## config.mk

```make
export PLATFORM = asap7
export DESIGN_NAME = alarm_trigger
export DESIGN_NICKNAME = d
export VERILOG_FILES = /design/src/rtl/clock_pkg.sv /design/src/rtl/bcd_mod_counter.sv /design/src/rtl/alarm_trigger.sv
export SDC_FILE = /design/constraint.sdc
export NUM_CORES = 1
export LEC_CHECK = 0
export ABC_AREA = 1
export BUFFER_PORTS_ARGS = -buffer_cell BUFx2_ASAP7_75t_R
export CORE_MARGIN = 1.5
export CORE_UTILIZATION = 45
export CORNER = BC
export DETAILED_ROUTE_END_ITERATION = 10
export PLACE_DENSITY = 0.67
export SLEW_MARGIN = 20
export SYNTH_ARGS = -nofsm -noshare
export SYNTH_HDL_FRONTEND = slang
export SYNTH_SLANG_ARGS = --single-unit
```

## constraint.sdc

```tcl
# times in ps, capacitances in fF
create_clock -name CP_1Hz -period 345 [get_ports CP_1Hz]
set_clock_uncertainty 10 [all_clocks]
set_input_delay 69 -clock CP_1Hz [delete_from_list [all_inputs] [get_ports CP_1Hz]]
set_output_delay 69 -clock CP_1Hz [all_outputs]
set_load 2 [all_outputs]
```

## src/rtl/clock_pkg.sv

```systemverilog
// rtl/clock_pkg.sv - shared alarm state type, BCD limits and 12-hour conversion
package clock_pkg;

  typedef enum logic [1:0] {
    IDLE    = 2'd0,
    RINGING = 2'd1,
    SNOOZE  = 2'd2
  } alarm_state_t;

  localparam logic [7:0] BCD_HOUR_MAX = 8'h23;
  localparam logic [7:0] BCD_MIN_MAX  = 8'h59;

  // BCD 00-23 hour to binary 1-12 blink count (midnight blinks 12 times)
  function automatic logic [7:0] bcd_to_12h(input logic [7:0] bcd_hour);
    logic [7:0] bin;
    bin = ({4'd0, bcd_hour[7:4]} * 8'd10) + {4'd0, bcd_hour[3:0]};
    if (bin == 8'd0) begin
      return 8'd12;
    end else if (bin > 8'd12) begin
      return bin - 8'd12;
    end
    return bin;
  endfunction

endpackage

```

## src/rtl/bcd_mod_counter.sv

```systemverilog
// rtl/bcd_mod_counter.sv - two-digit BCD register that increments and wraps at MAX
module bcd_mod_counter #(
  parameter logic [7:0] MAX  = 8'h59,
  parameter logic [7:0] INIT = 8'h00
) (
  input  logic       clk,
  input  logic       rst_n,
  input  logic       inc,
  output logic [7:0] value
);

  // Step once per enabled cycle; units roll into tens, MAX rolls to 00
  always_ff @(posedge clk or negedge rst_n) begin
    if (!rst_n) begin
      value <= INIT;
    end else if (inc) begin
      if (value == MAX) begin
        value <= 8'h00;
      end else if (value[3:0] == 4'd9) begin
        value <= {value[7:4] + 4'd1, 4'd0};
      end else begin
        value <= {value[7:4], value[3:0] + 4'd1};
      end
    end
  end

endmodule

```

## src/rtl/alarm_trigger.sv

```systemverilog
// rtl/alarm_trigger.sv - hourly chime and alarm ring/snooze request generator
module alarm_trigger
  import clock_pkg::*;
#(
  parameter int         RING_SECS       = 31,
  parameter int         SNOOZE_SECS     = 300,
  parameter logic [7:0] ALARM_HOUR_INIT = 8'h07,
  parameter logic [7:0] ALARM_MIN_INIT  = 8'h00
) (
  input  logic       CP_1Hz,
  input  logic       _CR,
  input  logic [7:0] hour,
  input  logic [7:0] minute,
  input  logic [7:0] second,
  input  logic       chime_en,
  input  logic       alarm_en,
  input  logic       set_mode,
  input  logic       adj_hour,
  input  logic       adj_min,
  input  logic       stop,
  input  logic       snooze,
  output logic       start_light_hour,
  output logic [7:0] show_hour,
  output logic       start_light_alarm,
  output logic       active_alarm,
  output logic [7:0] alarm_hour,
  output logic [7:0] alarm_min
);

  localparam int RING_W   = $clog2(RING_SECS + 1);
  localparam int SNOOZE_W = $clog2(SNOOZE_SECS + 1);
  localparam logic [RING_W-1:0]   RING_LAST   = RING_W'(RING_SECS - 1);
  localparam logic [SNOOZE_W-1:0] SNOOZE_LAST = SNOOZE_W'(SNOOZE_SECS - 1);

  alarm_state_t          state;
  logic [RING_W-1:0]     ring_cnt;
  logic [SNOOZE_W-1:0]   snooze_cnt;
  logic                  top_of_hour;
  logic                  chime_hit;
  logic                  alarm_match;

  assign top_of_hour = (minute == 8'h00) && (second == 8'h00);
  assign chime_hit   = chime_en && top_of_hour;
  assign alarm_match = (hour == alarm_hour) && (minute == alarm_min) &&
                       (second == 8'h00) && alarm_en && !set_mode;

  bcd_mod_counter #(
    .MAX  (BCD_HOUR_MAX),
    .INIT (ALARM_HOUR_INIT)
  ) u_alarm_hour (
    .clk   (CP_1Hz),
    .rst_n (_CR),
    .inc   (set_mode && adj_hour),
    .value (alarm_hour)
  );

  bcd_mod_counter #(
    .MAX  (BCD_MIN_MAX),
    .INIT (ALARM_MIN_INIT)
  ) u_alarm_min (
    .clk   (CP_1Hz),
    .rst_n (_CR),
    .inc   (set_mode && adj_min),
    .value (alarm_min)
  );

  // Hourly chime: one-cycle request plus a blink count held until the next chime
  always_ff @(posedge CP_1Hz or negedge _CR) begin
    if (!_CR) begin
      start_light_hour <= 1'b0;
      show_hour        <= 8'd12;
    end else begin
      start_light_hour <= chime_hit;
      if (chime_hit) begin
        show_hour <= bcd_to_12h(hour);
      end
    end
  end

  // Ring/snooze sequencer; disarming or editing always wins and parks in IDLE
  always_ff @(posedge CP_1Hz or negedge _CR) begin
    if (!_CR) begin
      state             <= IDLE;
      ring_cnt          <= '0;
      snooze_cnt        <= '0;
      start_light_alarm <= 1'b0;
      active_alarm      <= 1'b0;
    end else begin
      start_light_alarm <= 1'b0;
      if (!alarm_en || set_mode) begin
        state        <= IDLE;
        active_alarm <= 1'b0;
      end else begin
        case (state)
          IDLE: begin
            if (alarm_match) begin
              state             <= RINGING;
              start_light_alarm <= 1'b1;
              active_alarm      <= 1'b1;
              ring_cnt          <= '0;
            end
          end
          RINGING: begin
            if (stop) begin
              state        <= IDLE;
              active_alarm <= 1'b0;
            end else if (snooze) begin
              state        <= SNOOZE;
              active_alarm <= 1'b0;
              snooze_cnt   <= '0;
            end else if (ring_cnt == RING_LAST) begin
              state        <= IDLE;
              active_alarm <= 1'b0;
            end else begin
              ring_cnt <= ring_cnt + RING_W'(1);
            end
          end
          SNOOZE: begin
            if (stop) begin
              state <= IDLE;
            end else if (snooze_cnt == SNOOZE_LAST) begin
              state             <= RINGING;
              start_light_alarm <= 1'b1;
              active_alarm      <= 1'b1;
              ring_cnt          <= '0;
            end else begin
              snooze_cnt <= snooze_cnt + SNOOZE_W'(1);
            end
          end
          default: begin
            state        <= IDLE;
            active_alarm <= 1'b0;
          end
        endcase
      end
    end
  end

endmodule

```

==> run_results.csv, run 1 <==
group,metric,value,unit
yosys,synth_ff_type,"DFFASRHQNx1",
detailed_routing,vias_per_cell,6.06,
sta,final-setup-viol-count,0,
cts,clkTransAtPathRegs,20,ps
detailed_routing,m2Wirelength,386,um
pwr,peakVddDrop,3150,uV
floorplan,fp.coreArea,114,um^2
detailed_routing,wl_per_cell,1.66,um
detailed_routing,drtIter0Drc,57,
floorplan,ioPinCount,60,
pwr,powerDensity,11700,nW/um^2
cts,cts_sinks,43,
global_routing,busiest_layer,"M2",
yosys,synth_warnings,1,
floorplan,die_y,13.8,um
layout,final_common_cell,"INVx1",
pwr,leakage,0.0337,uW
floorplan,die_area,191,um^2
cts,root_buffer,"BUFx4",
yosys,yosysSeqAreaShare,31.0,%
detailed_routing,drc,0,
global_routing,grt_pass1_wl,1630,um
global_routing,grt_max_degree,32,
cts,cts-htree-levels,2,
cts,holdBufCountCts,0,
yosys,synthArstFlopShare,100,%
place,port_buffers,59,
layout,fin_util,53.8,%
sta,fin_tns_setup,0,ps
place,place_congestion,0.538,
cts,tritoncts,"built",
critical_path,crit_fanout,6,
yosys,netlist_area,52.7,um^2
critical_path,crit_type,"input port to register",
layout,n_antenna_cell,0,
sta,min_period,274,ps
detailed_routing,vias,3588,
cts,cts_buffer_depth,2,
cts,cts_made_buffers,5,
critical_path,setup.worst_path.start_class,"input port",
critical_path,critPathRequiredTime,364,ps
global_routing,grt_usage,6.37,%
sta,worstMarginPinSlew,120,ps
place,dpl.hpwl,846,um
detailed_routing,ant_nets,0,
floorplan,die_w,13.8,um
yosys,avgSynthCellArea,0.129,um^2
floorplan,rows,39,
detailed_routing,firstDrtPassIters,3,
sta,slew_violations,0,
cts,cts_resized,0,
sta,clock.fmax,3.64,GHz
global_routing,m2_usage,14.2,%
global_routing,globalRoutem4Util,2.74,%
layout,area_delta_synth_final,16.3,%
job,maxCapViolCount,0,
sta,slew_headroom,62.6,%
detailed_routing,m3_wirelength,475,um
detailed_routing,wirelength,983,um
critical_path,cp-end-kind,"register",
yosys,synthCells,408,
cts,clk_latency,43,ps
sta,rsz0062_at_grt,"false",
yosys,synth_cell_types,38,
detailed_routing,dr_wl_m4,100,um
sta,fin_crit_sh,79.5,%
critical_path,cp_data_arrival_time,294,ps
layout,final_cell_mix,"INVx1 (73), BUFx2 (60), NAND2x1 (45)",
global_routing,overflow,0,
global_routing,grt_util_m3,12.8,%
min_path,min_path_type,"input port to async pin",
sta,hold_viol_final,0,
layout,drive_gt1_share,28.4,%
floorplan,start_util,46.3,%
run_status,outcome,"completed",
cts,cts_setup_buffers,0,
global_routing,grt_pass1_vias,3525,
yosys,synth-seq-cells,43,
layout,nets,548,
[metal layers]
metal / vias up / share of wire (%)
M3: 170 / 48
M2: 1928 / 39
M5: 0 / 2.1
M7: - / 0
M6: 0 / 0
M1: 1462 / -
M4: 28 / 10
[state kept, by name, indices dropped and copies added, names as in the netlist]
name,cells
u_alarm_hour.value,8
show_hour,8
start_light_hour,1
u_alarm_min.value,8
ring_cnt,5
snooze_cnt,9
active_alarm,1
start_light_alarm,1
state,2
[worst paths after layout]
kind                              startpoint                   end  slack [ps]  cells past startpoint
worst max-delay path                 hour[4]          show_hour[3]          71                     11
worst min-delay path                     _CR  u_alarm_min.value[4]          29                      1
worst max register to register   ring_cnt[1]           ring_cnt[4]         110                      8
worst min register to register  show_hour[7]          show_hour[7]          30                      1
max in group asynchronous                _CR          show_hour[1]         231                      2
min in group CP_1Hz             show_hour[7]          show_hour[7]          30                      1
[cell families (layout without fill, tap and decap cells)]
| family | Yosys count | after routing | synth area share (%) |
|---|---|---|---|
| xor gates and xnor gates | 41 | 41 | 12.6 |
| AOI/OAI and AO/OA | 79 | 79 | 16.8 |
| and+or+nand+nor | 158 | 158 | 30.4 |
| other | 1 | 43 | 0.0831 |
| buffers and inverters | 84 | 148 | 8.36 |
| adders and majority gates | 2 | 2 | 0.775 |
| DFF | 43 | 43 | 31.0 |
[critical path, stage by stage]
cell     delay [ps]
BUFx2            19
AND2x2           24
FAx1             16
INVx1            12
FAx1             61
NOR2x1           17
OA21x2           21
INVx1            11
NAND3x2          20
OAI21x1          12
AOI21x1          10
[cell usage after synthesis, types with 4 or more instances]
cell         instances  area share, %
INVx1               73            6.1
NAND2x1             45            7.5
DFFASRHQNx1         43             31
NOR2x1              39            6.5
XOR2x2              35             11
OAI21x1             29            6.4
AO21x1              18            3.0
AND2x2              15            2.5
AOI21x1             15            3.3
AND3x1              12            2.0
AND4x1               7            1.4
NAND3x1              7            2.1
NOR3x1               7            2.1
OR4x1                7            1.4
NAND2x2              6            1.7
OA21x2               6            1.2
AND5x1               4           0.89
AO22x1               4            1.0
OAI22x1              4            1.1
[cell type report]
class                      instances  area, um^2
clock buffer                       6       0.583
tap                               78        2.27
clock inverter                     2       0.146
timing repair buffer              64        4.74
multi-input combinational        280        31.9
tie                               43        1.88
fill                             658        52.5
sequential                        43        16.3
inverter                          76        3.40
[per-stage QoR]
step	instances	hold slack, ps	worst slack (ps)	total power [uW]	instance area, um^2
after floorplan	450	27.9	31.6	541	54.5
after global placement	584	29.5	29.7	613	60.5
after detailed placement	584	29.9	25.3	615	60.5
after CTS	592	30.0	70.0	719	61.2
after global routing	592	29.2	62.9	742	61.2
final	592	28.7	70.6	714	61.2
[report_power, final]
group | total [uW] | internal [uW] | switching [uW]
Combinational | 364 | 183 | 181
Clock | 104 | 41.6 | 62.6
Sequential | 246 | 193 | 53.0
Total | 714 | 417 | 297
No activity file was read; power rests on OpenSTA's default activity.
==> run 2: changes to the inputs <==
- clock period: 345 -> 260 ps (I/O delays scaled with it)
==> run_results.csv, run 2 (same netlist as run 1, synthesis figures left out) <==
group,metric,value,unit
detailed_routing,firstDrtPassIters,4,
critical_path,critPathRequiredTime,280,ps
floorplan,die_w,13.8,um
place,dpl_cell_area,63.1,um^2
sta,fin_hold_ws,11.5,ps
critical_path,cp_slowest_cell,"FAx1",
layout,final_common_cell,"INVx1",
sta,clock.fmax,4.23,GHz
global_routing,grt_max_degree,29,
critical_path,setup.worst_path.start_class,"input port",
critical_path,crit_type,"input port to register",
pwr,peakVddDrop,5210,uV
detailed_routing,drtIter0Drc,51,
floorplan,fp.coreArea,114,um^2
critical_path,r2r-start,"snooze_cnt[0]",
place,placed_cells,612,
layout,drive_gt1_share,32.3,%
sta,fin_crit_sh,91.0,%
sta,slew_violations,0,
floorplan,start_util,46.3,%
cts,root_buffer,"BUFx4",
pwr,clockPowerShare,17.3,%
critical_path,crit_chain,"BUFx2, AND2x4, FAx1, INVx1, FAx1, BUFx3, NOR2x1, OA21x2, INVx2, NAND3x2, OAI21x1, AOI21x1",
layout,top_register,"snooze_cnt",
sta,hold_viol_final,0,
cts,tritoncts,"built",
floorplan,die_y,13.8,um
floorplan,rows,39,
run_status,outcome,"completed",
layout,largest_reg_flops,9,
cts,cts_sinks,43,
floorplan,die_area,191,um^2
pwr,comb_power_share,51.3,%
critical_path,cp_data_arrival_time,256,ps
detailed_routing,wl_per_cell,1.64,um
place,port_buffers,59,
cts,clk_latency,43,ps
place,dpl.hpwl,866,um
sta,rsz0062_at_grt,"false",
layout,seq_area,16.3,um^2
cts,cts_buffer_depth,2,
layout,final_area,64.1,um^2
pwr,leakage,0.0363,uW
critical_path,cp-end-kind,"register",
layout,n_antenna_cell,0,
detailed_routing,vias_per_cell,6.10,
cts,cts_made_buffers,5,
cts,cts_setup_buffers,0,
cts,cts-htree-levels,2,
cts,cts_resized,0,
global_routing,overflow,0,
critical_path,crit_fanout,5,
layout,final_cell_mix,"INVx1 (72), BUFx2 (59), NAND2x1 (45)",
sta,slew_headroom,68.3,%
global_routing,grt_pass1_vias,3649,
critical_path,critPathMostFrequentCell,"FAx1",
sta,final-setup-viol-count,0,
cts,holdBufCountCts,0,
critical_path,r2r_cells,6,
place,place_congestion,0.535,
pwr,switchingPower,403,uW
critical_path,r2r-end,"snooze_cnt[7]",
detailed_routing,wirelength,1020,um
pwr,powerDensity,15900,nW/um^2
critical_path,worst_path_largest_cell_delay,44,ps
detailed_routing,drc,0,
global_routing,grt_usage,6.60,%
global_routing,grt_pass1_wl,1700,um
job,maxCapViolCount,0,
layout,stdcell_count,620,
sta,worstMarginPinSlew,101,ps
layout,multi_input_area,32.0,um^2
layout,area_delta_synth_final,21.8,%
pwr,intPower,617,uW
sta,min_period,237,ps
cts,clkTransAtPathRegs,19,ps
floorplan,ioPinCount,60,
layout,fin_util,56.4,%
critical_path,ff2ff_setup_slack,36,ps
pwr,seqPwrFrac,31.4,%
layout,nets,576,
layout,fill_cells,624,
detailed_routing,vias,3784,
pwr,power.total,1020,uW
pwr,swShare,39.5,%
detailed_routing,ant_nets,0,
min_path,min_path_type,"input port to async pin",
## run 2: changes by cell type in the layout (fill, tap and decap cells not counted), sizes merged
cell,before,now
BUF,70,99
INV,78,77
## run 2: critical path: cells and delay by family
kind            cells  cell delay [ps]
fa+ha+maj           2               59
buf+inv             4               52
simple gates        3               47
compound gates      3               44
## run 2: layout make-up
type                       instances  share of cell area, %
clock buffer                       7                   1.43
sequential                        43                   25.4
tie                               43                   2.93
inverter                          76                   5.32
timing repair buffer              92                   11.4
tap                               78                   3.55
clock inverter                     1                  0.114
multi-input combinational        280                   49.9
## run 2: power groups by stage
stage / combinational, uW / clock, uW / sequential, uW
CTS: 527 / 178 / 321
detailed placement: 526 / 0 / 327
global route: 549 / 185 / 325
floorplan: 405 / 0 / 314
global placement: 521 / 0 / 327
finish: 523 / 176 / 321
## run 2: metrics by stage
step / worst slack [ps] / TNS [ps]
2_1_floorplan: -25.5 / -136
3_3_place_gp: -17.0 / -87.0
3_5_place_dp: -23.0 / -118
4_1_cts: 22.0 / 0
5_1_grt: 14.8 / 0
6_report: 23.4 / 0
## run 2: how the worst max path moves through the flow
stage / endpoint / from
2_1_floorplan: show_hour[3] / hour[4]
3_3_place_gp: show_hour[3] / hour[1]
3_5_place_dp: show_hour[3] / hour[1]
4_1_cts: show_hour[3] / hour[1]
5_1_grt: show_hour[3] / hour[1]
6_report: show_hour[3] / hour[1]
## run 2: layer usage
metal | GRT usage, % | wire, um
M2 | 15.1 | 406
M3 | 13.0 | 489
M4 | 2.68 | 96
M5 | 1.40 | 23
M6 | 0 | 0
M7 | 0 | 0
